This run uses the IHP SG13G2 PDK with a modified .lib file. The gates' delay, capacitance and power values were changed, so the results differ from those of the original IHP SG13G2. The other PDK files (.lef, .gds, wire RC) are unchanged.

`config.mk`:
```
export PLATFORM = ihp-sg13g2
export DESIGN_NAME = arb_mux
export DESIGN_NICKNAME = d
export VERILOG_FILES = /design/src/rtl/arb_mux.sv
export SDC_FILE = /design/constraint.sdc
export NUM_CORES = 1
export LEC_CHECK = 0
export BUFFER_PORTS_ARGS = -buffer_cell sg13g2_buf_2
export CORE_ASPECT_RATIO = 0.5
export CORE_MARGIN = 20
export CORE_UTILIZATION = 41
export CTS_CLUSTER_DIAMETER = 120
export DETAILED_ROUTE_END_ITERATION = 10
export LIB_FILES = /design/modified/sg13g2_stdcell_typ_1p20V_25C.lib
export PLACE_DENSITY_LB_ADDON = 0.2
export SYNTH_ARGS = -nofsm -noshare
export SYNTH_HDL_FRONTEND = slang
export SYNTH_SLANG_ARGS = --single-unit
export TNS_END_PERCENT = 5
```
`constraint.sdc`:
```
create_clock -name clk -period 2.35 [get_ports clk]
set_input_delay 0.235 -clock clk [delete_from_list [all_inputs] [get_ports clk]]
set_output_delay 0.235 -clock clk [all_outputs]
set_load 0.01 [all_outputs]
```
`src/rtl/arb_mux.sv`:
```
// Round-robin N_IN-to-1 arbitrating mux with a registered output stage.
// Define ARB_MUX_SKID_EN for a 2-entry output buffer that removes the out_ready->in_ready path.
module arb_mux #(
  parameter int MUX_LEN = 32,
  parameter int N_IN    = 4,
  parameter int SEL_W   = $clog2(N_IN)
) (
  input  logic                    clk,
  input  logic                    rst_n,
  input  logic [N_IN*MUX_LEN-1:0] in_data,
  input  logic [N_IN-1:0]         in_valid,
  output logic [N_IN-1:0]         in_ready,
  output logic [MUX_LEN-1:0]      out_data,
  output logic [SEL_W-1:0]        out_sel,
  output logic                    out_valid,
  input  logic                    out_ready
);

  localparam logic [SEL_W-1:0] LAST_RST = SEL_W'(N_IN - 1);

  logic [SEL_W-1:0]   last_grant_q, last_grant_d;
  logic               found;
  logic [SEL_W-1:0]   winner;
  logic [MUX_LEN-1:0] win_data;
  int unsigned        cand;
  logic               space;
  logic               push;
  logic               pop;

  // Candidate index wraps at N_IN-1 so unused encodings are never searched.
  always_comb begin
    found  = 1'b0;
    winner = '0;
    cand   = 0;
    for (int unsigned k = 1; k <= N_IN; k++) begin
      cand = 32'(last_grant_q) + k;
      if (cand >= N_IN) cand = cand - N_IN;
      if (!found && in_valid[SEL_W'(cand)]) begin
        found  = 1'b1;
        winner = SEL_W'(cand);
      end
    end
  end

  always_comb begin
    win_data = '0;
    for (int unsigned i = 0; i < N_IN; i++) begin
      if (winner == SEL_W'(i)) win_data = in_data[i*MUX_LEN +: MUX_LEN];
    end
  end

  assign push = rst_n && found && space;
  assign pop  = out_valid && out_ready;

  always_comb begin
    in_ready = '0;
    for (int unsigned i = 0; i < N_IN; i++) begin
      if (push && (winner == SEL_W'(i))) in_ready[i] = 1'b1;
    end
  end

  assign last_grant_d = push ? winner : last_grant_q;

  always_ff @(posedge clk or negedge rst_n) begin
    if (!rst_n) last_grant_q <= LAST_RST;
    else        last_grant_q <= last_grant_d;
  end

`ifdef ARB_MUX_SKID_EN
  logic               v0_q, v0_d, v1_q, v1_d;
  logic [MUX_LEN-1:0] data0_q, data0_d, data1_q, data1_d;
  logic [SEL_W-1:0]   sel0_q, sel0_d, sel1_q, sel1_d;

  assign space = !v1_q;

  // Pop is applied first, then push lands in whichever slot is free afterwards.
  always_comb begin
    v0_d    = v0_q;
    v1_d    = v1_q;
    data0_d = data0_q;
    data1_d = data1_q;
    sel0_d  = sel0_q;
    sel1_d  = sel1_q;
    if (pop) begin
      if (v1_q) begin
        data0_d = data1_q;
        sel0_d  = sel1_q;
        v1_d    = 1'b0;
      end else begin
        v0_d = 1'b0;
      end
    end
    if (push) begin
      if (!v0_d) begin
        data0_d = win_data;
        sel0_d  = winner;
        v0_d    = 1'b1;
      end else begin
        data1_d = win_data;
        sel1_d  = winner;
        v1_d    = 1'b1;
      end
    end
  end

  always_ff @(posedge clk or negedge rst_n) begin
    if (!rst_n) begin
      v0_q    <= 1'b0;
      v1_q    <= 1'b0;
      data0_q <= '0;
      data1_q <= '0;
      sel0_q  <= '0;
      sel1_q  <= '0;
    end else begin
      v0_q    <= v0_d;
      v1_q    <= v1_d;
      data0_q <= data0_d;
      data1_q <= data1_d;
      sel0_q  <= sel0_d;
      sel1_q  <= sel1_d;
    end
  end

  assign out_valid = v0_q;
  assign out_data  = data0_q;
  assign out_sel   = sel0_q;
`else
  logic               valid_q, valid_d;
  logic [MUX_LEN-1:0] data_q, data_d;
  logic [SEL_W-1:0]   sel_q, sel_d;

  assign space = !valid_q || out_ready;

  always_comb begin
    valid_d = valid_q;
    data_d  = data_q;
    sel_d   = sel_q;
    if (pop) valid_d = 1'b0;
    if (push) begin
      valid_d = 1'b1;
      data_d  = win_data;
      sel_d   = winner;
    end
  end

  always_ff @(posedge clk or negedge rst_n) begin
    if (!rst_n) begin
      valid_q <= 1'b0;
      data_q  <= '0;
      sel_q   <= '0;
    end else begin
      valid_q <= valid_d;
      data_q  <= data_d;
      sel_q   <= sel_d;
    end
  end

  assign out_valid = valid_q;
  assign out_data  = data_q;
  assign out_sel   = sel_q;
`endif

endmodule

```
`ihp-sg13g2_excerpts/config.mk`:
```
# Excerpt of ihp-sg13g2/config.mk
# The design's config.mk overrides what is set with ?=.
export DONT_USE_CELLS += \
sg13g2_lgcp_1 \
sg13g2_sighold \
sg13g2_slgcp_1 \
sg13g2_dfrbp_2
export CORE_MARGIN ?= 17.5
export PLACE_DENSITY ?= 0.65
export MIN_ROUTING_LAYER    ?= Metal2
export MAX_ROUTING_LAYER    ?= Metal5
```
`ihp-sg13g2_excerpts/tech.lef`:
```
# Excerpt of ihp-sg13g2/lef/sg13g2_tech.lef
LAYER Metal1
  TYPE ROUTING ;
  DIRECTION HORIZONTAL ;
  PITCH 0.42 ;
  WIDTH 0.16 ;
END Metal1
LAYER Metal2
  TYPE ROUTING ;
  DIRECTION VERTICAL ;
  PITCH 0.48 ;
  WIDTH 0.20 ;
END Metal2
LAYER Metal3
  TYPE ROUTING ;
  DIRECTION HORIZONTAL ;
  PITCH 0.42 ;
  WIDTH 0.20 ;
END Metal3
LAYER Metal4
  TYPE ROUTING ;
  DIRECTION VERTICAL ;
  PITCH 0.48 ;
  WIDTH 0.20 ;
END Metal4
LAYER Metal5
  TYPE ROUTING ;
  DIRECTION HORIZONTAL ;
  PITCH 0.42 ;
  WIDTH 0.20 ;
END Metal5
# Excerpt of ihp-sg13g2/lef/sg13g2_stdcell.lef
SITE CoreSite
  CLASS CORE ;
  SIZE 0.48 BY 3.78 ;
END CoreSite
```
`ihp-sg13g2_excerpts/setRC.tcl`:
```
# Excerpt of ihp-sg13g2/setRC.tcl
# kohm/um and pF/um, for estimates until the routed wires are extracted.
set_layer_rc -layer Metal2 -resistance 2.53519E-03 -capacitance 1.69121E-04
set_layer_rc -layer Metal3 -resistance 1.54329E-03 -capacitance 1.82832E-04
set_layer_rc -layer Metal4 -resistance 6.31424E-04 -capacitance 1.66454E-04
set_layer_rc -layer Metal5 -resistance 6.84051E-04 -capacitance 8.57431E-05
set_wire_rc -signal -resistance 2.07259E-03 -capacitance 1.73072E-04
set_wire_rc -clock -resistance 2.48603E-03 -capacitance 1.44812E-04
```
`ihp-sg13g2_excerpts/modified/cells.lib`:
```
/* modified .lib: these are not the original PDK's values */
/* An excerpt, not the whole library; the values are the modified ones that the flow read. It holds,
   for a selection of cell families, the type with the most total area after synthesis of the first
   run. It also covers part of the worst setup path after synthesis of the first run. Some of that
   path's arcs have their delay table, with only the index points near the path's slews and loads.
   Where several tables fit an arc's edges, the slowest sets its delay; tables that set no delay on
   this path are left out. Further tables are examples, with their first few index points only.
   Everything else is left out. */
/* /design/modified/sg13g2_stdcell_typ_1p20V_25C.lib (modified) */
library (sg13g2_stdcell_typ_1p20V_25C) {
  delay_model : table_lookup;
  capacitive_load_unit (1,pf);
  leakage_power_unit : "1pW";
  time_unit : "1ns";
  voltage_unit : "1V";
  input_threshold_pct_fall : 50;
  input_threshold_pct_rise : 50;
  nom_voltage : 1.2;
  output_threshold_pct_fall : 50;
  output_threshold_pct_rise : 50;
  slew_lower_threshold_pct_fall : 20;
  slew_lower_threshold_pct_rise : 20;
  slew_upper_threshold_pct_fall : 80;
  slew_upper_threshold_pct_rise : 80;
  power_lut_template (POWER_7x7ds1) {
    variable_1 : input_transition_time;
    variable_2 : total_output_net_capacitance;
  }
  lu_table_template (TIMING_DELAY_7x7ds1) {
    variable_1 : input_net_transition;
    variable_2 : total_output_net_capacitance;
  }
  power_lut_template (passive_POWER_7x1ds1) {
    variable_1 : input_transition_time;
  }
  cell (sg13g2_a221oi_1) {
    area : 14.5152;
    cell_leakage_power : 80.5066;
    pin (Y) {
      direction : "output";
      function : "!((A1*A2)+(B1*B2)+C1)";
      max_capacitance : 0.3;
      timing () {
        related_pin : "A2";
        timing_sense : negative_unate;
        timing_type : combinational;
        when : "(A1 * B1 * !B2 * !C1)";
        cell_rise (TIMING_DELAY_7x7ds1) {
          index_1 ("0.0186, 0.0966, 0.174");
          index_2 ("0.001, 0.0234, 0.039");
          values ( \
            "0.150649, 0.404214, 0.578496", \
            "0.189088, 0.44425, 0.618795", \
            "0.215201, 0.473992, 0.648815" \
          );
        }
      }
      internal_power () {
        related_pin : "C1";
        rise_power (POWER_7x7ds1) {
          index_1 ("0.0186, 0.0966");
          index_2 ("0.001, 0.0234");
          values ( \
            "0.00466671, 0.00505798", \
            "0.00448729, 0.00475872" \
          );
        }
      }
    }
    pin (A1) {
      direction : "input";
      capacitance : 0.00427183;
    }
    pin (A2) {
      direction : "input";
      capacitance : 0.00432356;
    }
    pin (B1) {
      direction : "input";
      capacitance : 0.00421132;
    }
    pin (B2) {
      direction : "input";
      capacitance : 0.00434965;
    }
    pin (C1) {
      direction : "input";
      capacitance : 0.0041125;
    }
  }
  cell (sg13g2_and2_1) {
    area : 9.072;
    cell_leakage_power : 68.805;
    pin (X) {
      direction : "output";
      function : "(A*B)";
      max_capacitance : 0.3;
      timing () {
        related_pin : "A";
        timing_sense : positive_unate;
        timing_type : combinational;
        cell_rise (TIMING_DELAY_7x7ds1) {
          index_1 ("0.0186, 0.0966");
          index_2 ("0.001, 0.0234");
          values ( \
            "0.0450823, 0.0918558", \
            "0.0669713, 0.114407" \
          );
        }
      }
    }
    pin (A) {
      direction : "input";
      capacitance : 0.00355958;
    }
    pin (B) {
      direction : "input";
      capacitance : 0.00355057;
    }
  }
  cell (sg13g2_buf_2) {
    area : 9.072;
    cell_leakage_power : 85.3261;
    pin (X) {
      direction : "output";
      function : "A";
      max_capacitance : 0.6;
      timing () {
        related_pin : "A";
        timing_sense : positive_unate;
        timing_type : combinational;
        cell_rise (TIMING_DELAY_7x7ds1) {
          index_1 ("0.0186, 0.0966, 0.174");
          index_2 ("0.001, 0.0468, 0.078");
          values ( \
            "0.0398085, 0.0896034, 0.120677", \
            "0.066391, 0.116953, 0.147992", \
            "0.0835904, 0.135205, 0.166291" \
          );
        }
      }
    }
    pin (A) {
      direction : "input";
      capacitance : 0.00290738;
    }
  }
  cell (sg13g2_buf_4) {
    area : 14.5152;
    pin (X) {
      direction : "output";
      function : "A";
      max_capacitance : 1.2;
      timing () {
        related_pin : "A";
        timing_sense : positive_unate;
        timing_type : combinational;
        cell_rise (TIMING_DELAY_7x7ds1) {
          index_1 ("0.0186, 0.0966");
          index_2 ("0.001, 0.0936, 0.156");
          values ( \
            "0.0503125, 0.103995, 0.135251", \
            "0.079919, 0.134441, 0.165534" \
          );
        }
      }
    }
    pin (A) {
      direction : "input";
      capacitance : 0.00410939;
    }
  }
  cell (sg13g2_dfrbpq_1) {
    area : 48.9888;
    cell_leakage_power : 260.363;
    pin (Q) {
      direction : "output";
      function : "IQ";
      max_capacitance : 0.3;
      timing () {
        related_pin : "CLK";
        timing_sense : non_unate;
        timing_type : rising_edge;
        cell_rise (TIMING_DELAY_7x7ds1) {
          index_1 ("0.0186, 0.0966");
          index_2 ("0.001, 0.0234, 0.039");
          values ( \
            "0.110982, 0.157305, 0.188059", \
            "0.137657, 0.184388, 0.215225" \
          );
        }
      }
    }
    pin (CLK) {
      direction : "input";
      capacitance : 0.00337901;
      internal_power () {
        rise_power (passive_POWER_7x1ds1) {
          index_1 ("0.0186, 0.0966, 0.174");
          values ( \
            "0.0109363, 0.0105539, 0.01058" \
          );
        }
      }
    }
    pin (D) {
      direction : "input";
      capacitance : 0.00173194;
    }
    pin (RESET_B) {
      direction : "input";
      capacitance : 0.00620573;
    }
    ff (IQ,IQN) {
      clear : "RESET_B'";
      clocked_on : "CLK";
      next_state : "D";
    }
  }
  cell (sg13g2_inv_1) {
    area : 5.4432;
    cell_leakage_power : 57.9629;
    pin (Y) {
      direction : "output";
      function : "!(A)";
      max_capacitance : 0.3;
      timing () {
        related_pin : "A";
        timing_sense : negative_unate;
        timing_type : combinational;
        cell_rise (TIMING_DELAY_7x7ds1) {
          index_1 ("0.0186, 0.0966");
          index_2 ("0.001, 0.0234");
          values ( \
            "0.0265285, 0.109517", \
            "0.0513851, 0.164319" \
          );
        }
      }
    }
    pin (A) {
      direction : "input";
      capacitance : 0.00387106;
    }
  }
  cell (sg13g2_mux2_1) {
    area : 18.144;
    cell_leakage_power : 194.608;
    pin (X) {
      direction : "output";
      function : "(!S*A0)+(S*A1)";
      max_capacitance : 0.3;
      timing () {
        related_pin : "A0";
        timing_sense : positive_unate;
        timing_type : combinational;
        cell_rise (TIMING_DELAY_7x7ds1) {
          index_1 ("0.0186, 0.0966");
          index_2 ("0.001, 0.0234, 0.039");
          values ( \
            "0.0567666, 0.107509, 0.139404", \
            "0.0822841, 0.133266, 0.16523" \
          );
        }
      }
      internal_power () {
        related_pin : "S";
        rise_power (POWER_7x7ds1) {
          index_1 ("0.0186, 0.0966, 0.174");
          index_2 ("0.001, 0.0234, 0.039");
          values ( \
            "0.00780602, 0.00813334, 0.00815699", \
            "0.00772747, 0.00803819, 0.00808841", \
            "0.00770064, 0.00795047, 0.00800344" \
          );
        }
      }
    }
    pin (A0) {
      direction : "input";
      capacitance : 0.00278055;
    }
    pin (A1) {
      direction : "input";
      capacitance : 0.00288461;
    }
    pin (S) {
      direction : "input";
      capacitance : 0.00505031;
    }
  }
  cell (sg13g2_nand2_1) {
    area : 7.2576;
    pin (Y) {
      direction : "output";
      function : "!(A*B)";
      max_capacitance : 0.3;
      timing () {
        related_pin : "A";
        timing_sense : negative_unate;
        timing_type : combinational;
        cell_fall (TIMING_DELAY_7x7ds1) {
          index_1 ("0.0186, 0.0966, 0.174");
          index_2 ("0.001, 0.0234");
          values ( \
            "0.0316568, 0.130349", \
            "0.0555778, 0.173879", \
            "0.0690613, 0.211258" \
          );
        }
      }
      timing () {
        related_pin : "B";
        timing_sense : negative_unate;
        timing_type : combinational;
        cell_fall (TIMING_DELAY_7x7ds1) {
          index_1 ("0.0186, 0.0966, 0.174");
          index_2 ("0.001, 0.0234, 0.039");
          values ( \
            "0.0368139, 0.134584, 0.201452", \
            "0.0626791, 0.173313, 0.241004", \
            "0.0776698, 0.206177, 0.277202" \
          );
        }
      }
    }
    pin (A) {
      direction : "input";
      capacitance : 0.00360741;
    }
    pin (B) {
      direction : "input";
      capacitance : 0.00372265;
    }
  }
  cell (sg13g2_nand3_1) {
    area : 9.072;
    cell_leakage_power : 52.3109;
    pin (Y) {
      direction : "output";
      function : "!(A*B*C)";
      max_capacitance : 0.3;
    }
    pin (A) {
      direction : "input";
      capacitance : 0.00359971;
    }
    pin (B) {
      direction : "input";
      capacitance : 0.00376186;
    }
    pin (C) {
      direction : "input";
      capacitance : 0.00372396;
    }
  }
  cell (sg13g2_nor2b_1) {
    area : 9.072;
    cell_leakage_power : 102.904;
    pin (Y) {
      direction : "output";
      function : "!(A+!B_N)";
      max_capacitance : 0.3;
      timing () {
        related_pin : "A";
        timing_sense : negative_unate;
        timing_type : combinational;
        cell_rise (TIMING_DELAY_7x7ds1) {
          index_1 ("0.0186, 0.0966");
          index_2 ("0.001, 0.0234");
          values ( \
            "0.0243722, 0.115981", \
            "0.0401953, 0.140318" \
          );
        }
      }
    }
    pin (A) {
      direction : "input";
      capacitance : 0.00397593;
    }
    pin (B_N) {
      direction : "input";
      capacitance : 0.00308166;
    }
  }
  cell (sg13g2_o21ai_1) {
    area : 9.072;
    cell_leakage_power : 72.1848;
    pin (Y) {
      direction : "output";
      function : "!((A1+A2)*B1)";
      max_capacitance : 0.3;
      timing () {
        related_pin : "A1";
        timing_sense : negative_unate;
        timing_type : combinational;
        cell_rise (TIMING_DELAY_7x7ds1) {
          index_1 ("0.0186, 0.0966");
          index_2 ("0.001, 0.0234, 0.039");
          values ( \
            "0.0501311, 0.16772, 0.248238", \
            "0.0715112, 0.192024, 0.272754" \
          );
        }
      }
    }
    pin (A1) {
      direction : "input";
      capacitance : 0.00488875;
    }
    pin (A2) {
      direction : "input";
      capacitance : 0.00484387;
    }
    pin (B1) {
      direction : "input";
      capacitance : 0.00465396;
    }
  }
  cell (sg13g2_or2_1) {
    area : 9.072;
    cell_leakage_power : 67.788;
    pin (X) {
      direction : "output";
      function : "(A+B)";
      max_capacitance : 0.3;
      timing () {
        related_pin : "A";
        timing_sense : positive_unate;
        timing_type : combinational;
        cell_rise (TIMING_DELAY_7x7ds1) {
          index_1 ("0.0186, 0.0966, 0.174");
          index_2 ("0.001, 0.0234, 0.039");
          values ( \
            "0.0434024, 0.0942026, 0.127646", \
            "0.0720184, 0.123222, 0.156706", \
            "0.0904727, 0.142345, 0.175798" \
          );
        }
      }
    }
    pin (A) {
      direction : "input";
      capacitance : 0.00241938;
    }
    pin (B) {
      direction : "input";
      capacitance : 0.00225118;
    }
  }
}
```
(results with the modified .lib)
; ---- Word-level counts from Yosys, hierarchy flattened
; Index checks and enable logic that the tools add are counted.
; W data, S select, Z words.
[totals]
register_bits = 37
[op_classes]
add_sub_neg = 8
order_cmp = 8
n_eq_ne = 3
n_mux = 30
reduce_logical = 17
[ops]
columns = cell, count
row1 = $mux W32, 4
row2 = $mux W2, 8
row3 = $mux W1, 14
row4 = $lt A2 B3 Y1 const B, 4
row5 = $logic_and A1 B1 Y1, 10
row6 = $ge A3 B3 Y1 const B, 3
row7 = $bmux W1 S2, 4
row8 = $sub A2 B1 Y2 const B, 4
row9 = $add A2 B2 Y3 const B, 2
row10 = $add A2 B3 Y4 const B, 1
row11 = $eq A2 B2 Y1 const B, 2
row12 = $ge A4 B3 Y1 const B, 1
row13 = $logic_not A1 Y1, 4
row14 = $add A2 B1 Y3 const B, 1
row15 = $eq A2 B1 Y1 const B, 1
row16 = $logic_not A2 Y1, 1
row17 = $reduce_bool A2 Y1, 1
row18 = $logic_or A1 B1 Y1, 1

; ---- Logic depth before layout (Yosys ltp)
; Gate-level depths: netlist of the first run.
[logic_depth]
word_depth = 20
mapped_depth = 9

; ---- Least setup slack after synthesis of the first run
; OpenSTA, ideal clock, no wires.
[synth_path]
path_type = input to output
start = in in_valid[3]
end = out in_ready[0]
t_arrival_ns = 0.980
required_time_ns = 2.115
path_slack_ns = 1.135
path_stages = 7
n_path_buf = 2
cell_sequence = inv_1 nand2_1 a221oi_1 buf_2 buf_4 nand2_1 nor2b_1
[synth_between]
elab_chain_cells = 16
elab_cells_between_ends = 27
cone_classes = mux (17) / reduce/logical (10)
[synth_rtl]
columns = element, line
row1 = "start, declared", 11  ; input logic [N_IN-1:0] in_valid,
row2 = $bmux W1 S2, 38  ; if (!found && in_valid[SEL_W'(cand)]) begin
row3 = $mux W1 (implied by the code), 38
row4 = $mux W1, 38
row5 = $logic_not A1 Y1, 38
row6 = $logic_and A1 B1 Y1, 38
row7 = $mux W1, 38
row8 = $logic_not A1 Y1, 38
row9 = $logic_and A1 B1 Y1, 38
row10 = $mux W1, 38
row11 = $logic_not A1 Y1, 38
row12 = $logic_and A1 B1 Y1, 38
row13 = $mux W1, 38
row14 = $logic_and A1 B1 Y1 (2 in series), 52  ; assign push = rst_n && found && space;
row15 = $logic_and A1 B1 Y1 *, 58  ; if (push && (winner == SEL_W'(i))) in_ready[i] = 1'b1;
row16 = $mux W1 *, 58
row17 = "end, declared", 12  ; output logic [N_IN-1:0] in_ready,
; Mark *: on every way between the ends. The rest lies on a longest branch, timed or not. The select of a mux whose other input is x is not followed.

; ---- Worst setup path in the final report of the first run
; Same ends and word-level chain as after synthesis.

; ---- Use of the excerpt's cells after synthesis of the first run
[synth_cells_by_type]
columns = cell_type, count, total_area_um2
row1 = dfrbpq_1, 37, 1812.6
row2 = mux2_1, 33, 598.8
row3 = a221oi_1, 35, 508.0
row4 = nand3_1, 47, 426.4
row5 = o21ai_1, 27, 244.9
row6 = inv_1, 35, 190.5
row7 = buf_2, 12, 108.9
row8 = buf_4, 4, 58.1
row9 = nand2_1, 8, 58.1
row10 = nor2b_1, 4, 36.3
row11 = and2_1, 2, 18.1
row12 = or2_1, 2, 18.1
row13 = other types (13), 67, 693.7
row14 = all cells, 313, 4772.5

; ---- Worst setup path after synthesis of the first run, arc by arc
; OpenSTA, ideal clock, no wires.
[synth_launch]
path_type = input to output
port_arrival_ns = 0.2350
[synth_arcs]
columns = cell_type, pins, edge_in_out, input_transition_ns, load_pF, cell_delay_ns, out_arrival_ns
row1 = inv_1, A->Y, fall->rise, 0.0000, 0.0215, 0.0902, 0.3252
row2 = nand2_1, A->Y, rise->fall, 0.1176, 0.0042, 0.0774, 0.4025
row3 = a221oi_1, A2->Y, fall->rise, 0.0569, 0.0030, 0.1917, 0.5942
row4 = buf_2, A->X, rise->rise, 0.1372, 0.0488, 0.1285, 0.7228
row5 = buf_4, A->X, rise->rise, 0.0775, 0.0465, 0.0994, 0.8221
row6 = nand2_1, B->Y, rise->fall, 0.0453, 0.0084, 0.0794, 0.9016
row7 = nor2b_1, A->Y, fall->rise, 0.0899, 0.0100, 0.0788, 0.9803
[synth_capture]
t_arrival_ns = 0.9803
required_time_ns = 2.1150
path_slack_ns = 1.1347

(results with the modified .lib)
==> out/qor.csv, run 1 <==
stage,metric,value,unit
flow_run,max-cap check violation count,0,
routing,DRC Markers,0,
die,tap cells,0,
critical_path,R2R cell count,8,
timing,Slew headroom,79.6,%
routing,First-pass DRT Iterations,4,
placement,IO Port Bufs,173,
global_routing,number of global-route vias before repair,3118,
routing,antenna-violating nets left,0,
timing,Final min period,1.57,ns
layout,final net count,651,
global_routing,largest net degree at the start of global routing,9,
synthesis,most common cell in the netlist,nand3_1,
synthesis,"Top FF cell, synth",dfrbpq_1,
critical_path,Max stage delay on crit path,0.48,ns
synthesis,post-synth net total,448,
die,Core ar.,0.0109,mm^2
clock_tree,Worst-Skew Late Latency,0.12,ns
power,Peak supply drop,0.00973,V
timing,Tcrit/Tclk final,66.7,%
routing,WL final,14.7,mm
global_routing,GR Util All Layers,8.53,%
power,leakage power,211,nW
timing,"Hold Violations, Final",0,
die,DIE AREA,0.0224,mm^2
critical_path,worst-path cell chain,"buf_2, inv_1, nand2_1, a221oi_1, nand2_1, nor2b_1, buf_2",
timing,Worst Skew,0.00119,ns
layout,share of post-route cells with drive strength above 1,37.1,%
timing,worst-margin pin slew,0.511,ns
layout,synthesis-to-finish area growth,39.0,%
timing,Pins Over Slew Limit,0,
clock_tree,CTS buffer count,9,
critical_path,Critical Path AT,1.33,ns
clock_tree,CTS sink count,37,
placement,Cells after DPL,505,
routing,Vias per Instance,5.74,
timing,max-fanout violation count,0,
synthesis,sequential area share after synthesis,38.0,%
die,Initial Util,43.7,%
die,Die Y,116,um
critical_path,largest fanout on the critical path,7,
layout,Final Non-Filler Cells,517,
synthesis,Netlist Area Pre-Place,0.00477,mm^2
layout,FF/Latch Area,0.00181,mm^2
layout,fill count,619,
placement,dpl hpwl,12.5,mm
layout,Multi-input gate area,0.00245,mm^2
critical_path,worst r2r dst,out_data[10],
critical_path,crit path max-delay cell type,a221oi_1,
clock_tree,CTS tree,built,
synthesis,post-synth cell types,25,
critical_path,R2R Setup Slk,0.87,ns
global_routing,global route overflow,0,
clock_tree,post-CTS sizing,0,
timing,RSZ-0062 raised after global routing,no,
clock_tree,setup bufs post-CTS,0,
hold_path,hold path depth,2,
power,Pwr Density,408,mW/mm^2
routing,Avg WL per Cell,28.4,um
clock_tree,Worst-path clk slew,0.02,ns
hold_path,hold worst-path end,out_sel[1],
timing,maximum clock frequency,638,MHz
synthesis,synth warn,1,
critical_path,Worst Setup Start Kind,input port,
synthesis,synthesis-stage register bit count,37,
run_status,status,completed,
timing,setup TNS,0,ns
die,# IOs,174,
critical_path,kind of critical path,in -> out,
clock_tree,cts-stage hold buffer count,0,
critical_path,Worst Setup End Kind,primary output,
die,die width,193,um
routing,1st-iter DRT viols,135,
clock_tree,clk buf depth,2,
synthesis,Synth Instances,313,
placement,GPL Wtd Cong,0.570,
hold_path,Hold Crit Start,out_sel[1],
global_routing,antenna violations before repair,0,
hold_path,Hold WC Path Type,reg -> reg,
timing,# setup viols final,0,
synthesis,Mapped Avg Cell Area,15.3,um^2
critical_path,CP required,2.12,ns
synthesis,Synth area leader,dfrbpq_1,
synthesis,synth cell count leaders,"nand3_1, dfrbpq_1, a221oi_1, inv_1, mux2_1",
layout,Ant. Diodes,0,
die,Site Rows,19,
synthesis,top cells by area in the synthesized netlist,"dfrbpq_1, mux2_1, a221oi_1, nand3_1, a22oi_1",
critical_path,Worst R2R Start,last_grant_q[0],
power,Tot Pwr,2.71,mW
synthesis,share of the synthesized area in the top cell type,38.0,%
clock_tree,CTS Root Cell,buf_8,
clock_tree,H-tree Lvls,3,
routing,vias,2968,
global_routing,global-route wire length before repair,21.8,mm
==> cell families (layout without fill, tap and decap cells) <==
kind of cell,after synthesis,in the layout,share of synthesized area (%)
AO/OA/AOI/OAI,99,99,24.3
AND/OR/NAND/NOR,76,76,14.4
buffers and inverters,68,272,10.8
flip-flops,37,37,38.0
multiplexers,33,33,12.5
==> metal layers <==
layer / GRT usage, % / up-vias / routed length [um]
Metal5: 0 / - / 0
Metal4: 0 / 0 / 157
Metal3: 13.6 / 30 / 6430
Metal2: 21.4 / 1329 / 8090
Metal1: - / 1609 / -
==> placed cells by master (no fill, tap or decap) <==
| cell | instances |
|---|---|
| and2_1 | 2 |
| inv_1 | 38 |
| nor3_1 | 2 |
| a221oi_1 | 35 |
| nor3_2 | 1 |
| buf_1 | 47 |
| inv_2 | 1 |
| a21oi_2 | 3 |
| or2_1 | 2 |
| and4_1 | 1 |
| mux2_1 | 33 |
| o21ai_1 | 27 |
| nand2_1 | 8 |
| nand3b_1 | 1 |
| nand2b_1 | 3 |
| nor2_1 | 4 |
| nor2b_1 | 4 |
| a21oi_1 | 2 |
| buf_8 | 9 |
| nand3_1 | 47 |
| nand2_2 | 1 |
| dfrbpq_1 | 37 |
| a22oi_1 | 32 |
| buf_2 | 177 |
==> power breakdown <==
| group | switching, mW | internal, mW |
|---|---|---|
| combinational | 0.654 | 0.455 |
| clock | 0.193 | 0.202 |
| sequential | 0.0923 | 1.11 |
| total | 0.939 | 1.77 |
==> registers in the layout, summed over array words and instances, names as in the netlist <==
signal and cells:
out_data 32, last_grant_q 2, out_sel 2, out_valid 1
==> worst max-delay path by stage <==
stage,from,to,slack [ns],cells after the start
2_1_floorplan,in_valid[3],in_ready[0],1.13,7
3_3_place_gp,in_valid[3],out_data[22],0.78,8
3_5_place_dp,in_valid[3],out_data[28],0.75,8
4_1_cts,in_valid[3],in_ready[0],0.81,7
5_1_grt,in_valid[3],in_ready[0],0.66,7
6_report,in_valid[3],in_ready[0],0.78,7
==> worst max-delay path, delay by kind of cell <==
kind / cells / cell delay (ns)
AO/OA/AOI/OAI: 1 / 0.48
buffers and inverters: 3 / 0.27
AND/OR/NAND/NOR: 3 / 0.35
==> final cells by class <==
| cell class | count | share of cell area, % |
|---|---|---|
| clock buffers | 9 | 3.20 |
| clock inverters | 3 | 0.246 |
| inverters | 36 | 2.98 |
| multi-input cells | 208 | 36.9 |
| flip-flops and latches | 37 | 27.3 |
| repair buffers | 224 | 29.3 |
==> through the flow <==
step | hold WS (ns) | area (um^2) | setup slack [ns] | util [%]
detailed placement | 0.217 | 6400 | 0.751 | 58.6
floorplan | 0.222 | 4770 | 1.13 | -
finish | 0.221 | 6630 | 0.782 | 60.7
CTS | 0.221 | 6630 | 0.807 | 60.7
global placement | 0.213 | 6400 | 0.783 | 58.6
global route | 0.235 | 6630 | 0.659 | 60.7
Note: power is estimated with default switching activity, not from simulation.
==> inputs of run 2 (changes only) <==
clock period = 1.4 ns   (was 2.35 ns; I/O delays follow)
(results with the modified .lib)
==> out/qor.csv, run 2 (synthesis gave the netlist of run 1 again) <==
stage,metric,value,unit
run_status,status,completed,
layout,most frequent cells in the layout,"buf_2, nand3_1, buf_1",
routing,vias,3060,
critical_path,R2R Setup Slk,0.16,ns
clock_tree,Worst-path clk slew,0.02,ns
layout,share of post-route cells with drive strength above 1,39.3,%
clock_tree,CTS buffer count,9,
critical_path,R2R cell count,6,
clock_tree,post-CTS sizing,0,
die,die width,193,um
die,tap cells,0,
routing,1st-iter DRT viols,140,
global_routing,Metal3 Use GR,14.2,%
global_routing,largest net degree at the start of global routing,9,
timing,RSZ-0062 raised after global routing,no,
timing,Tcrit/Tclk final,88.4,%
clock_tree,H-tree Lvls,3,
critical_path,Worst R2R Start,last_grant_q[0],
power,Peak supply drop,0.00874,V
timing,Slew headroom,82.5,%
timing,setup TNS,0,ns
die,Core ar.,0.0109,mm^2
placement,dpl hpwl,12.8,mm
clock_tree,CTS sink count,37,
critical_path,Worst Setup Start Kind,flip-flop,
routing,DRC Markers,0,
critical_path,Critical Path AT,1.25,ns
hold_path,Hold WC Path Type,in -> async,
critical_path,Worst Setup End Kind,flip-flop,
power,leakage power,204,nW
flow_run,max-cap check violation count,0,
global_routing,antenna violations before repair,0,
layout,synthesis-to-finish area growth,43.6,%
timing,worst-margin pin slew,0.438,ns
timing,final worst slack,0.162,ns
layout,Multi-input gate area,0.00245,mm^2
routing,Metal3 wire length,6.52,mm
routing,Vias per Instance,5.75,
timing,Pins Over Slew Limit,0,
layout,final net count,666,
placement,pre-CTS WS,0.131,ns
timing,Worst Skew,0.00234,ns
routing,WL final,14.8,mm
layout,"commonest non-fill, non-tap cell in the layout",buf_2,
layout,Ant. Diodes,0,
die,Initial Util,43.7,%
routing,antenna-violating nets left,0,
global_routing,Metal2 Use GR,21.4,%
global_routing,GR Util All Layers,8.70,%
critical_path,largest fanout on the critical path,8,
layout,fill count,605,
global_routing,Metal4 usage,0,%
critical_path,CP required,1.42,ns
placement,IO Port Bufs,173,
critical_path,worst r2r dst,out_data[23],
timing,# setup viols final,0,
placement,Placed Area,0.00661,mm^2
die,Die Y,116,um
layout,FF/Latch Area,0.00181,mm^2
clock_tree,CTS Root Cell,buf_8,
timing,max-fanout violation count,0,
routing,Avg WL per Cell,27.8,um
die,# IOs,174,
global_routing,number of global-route vias before repair,3242,
die,DIE AREA,0.0224,mm^2
timing,"Hold Violations, Final",0,
routing,wl on Metal2,8.07,mm
global_routing,Top Usage Layer GRT,Metal2,
layout,Post-Layout Inst Area,0.00685,mm^2
clock_tree,Worst-Skew Late Latency,0.12,ns
global_routing,global route overflow,0,
layout,Largest register FFs,32,
timing,maximum clock frequency,808,MHz
critical_path,kind of critical path,reg -> reg,
die,Site Rows,19,
timing,Final min period,1.24,ns
routing,First-pass DRT Iterations,4,
routing,Metal4 Wirelength,219,um
placement,GPL Wtd Cong,0.569,
power,Pwr Density,681,mW/mm^2
clock_tree,clk buf depth,2,
clock_tree,CTS tree,built,
global_routing,global-route wire length before repair,22.1,mm
run 2: routing by layer:
metal	share of wire (%)	vias up
Metal5	0	-
Metal3	44	42
Metal4	1.5	0
Metal2	54	1377
Metal1	-	1641
run 2: worst max-delay path by stage:
stage,start,slack [ns],cells after the start,end
global route,last_grant_q[0],0.007,6,out_data[25]
CTS,last_grant_q[0],0.03,5,in_ready[0]
detailed placement,in_valid[3],0.13,9,out_data[11]
finish,last_grant_q[0],0.16,6,out_data[23]
floorplan,in_valid[3],0.37,7,out_data[25]
global placement,in_valid[3],0.12,9,out_data[11]
run 2: through the flow:
stage                     total power, mW  std cells  hold slack [ns]  util (%)
after CTS                            4.69        530            0.192      62.6
after global placement               3.98        518            0.215      60.5
after detailed placement             4.01        518            0.222      60.5
after floorplan                      3.29        313            0.209         -
final                                4.67        532            0.201      62.7
after global routing                 4.94        532            0.193      62.7
run 2: worst max-delay path, stage by stage, from the launching register on:
cell and delay, ns:
dfrbpq_1 0.21, nand2_1 0.13, a221oi_1 0.25, nor3_2 0.12
buf_1 0.08, a221oi_1 0.24, a22oi_1 0.11
run 2: repair_timing:
action | 4_1_cts | 5_1_grt
setup buffers | 0 | 2
hold buffers | 0 | 0
hold endpoints to repair | 0 | 0
setup endpoints to repair | 0 | 2
run 2: layout make-up:
class,instances,area share (%)
multi-input combinational,208,35.7
inverter,36,2.89
timing repair buffer,239,31.6
sequential,37,26.4
clock buffer,9,3.10
clock inverter,3,0.238
run 2: report_power, final:
group	internal, mW	switching, mW
Clock	0.339	0.328
Sequential	1.86	0.153
Combinational	0.862	1.12
Total	3.07	1.60
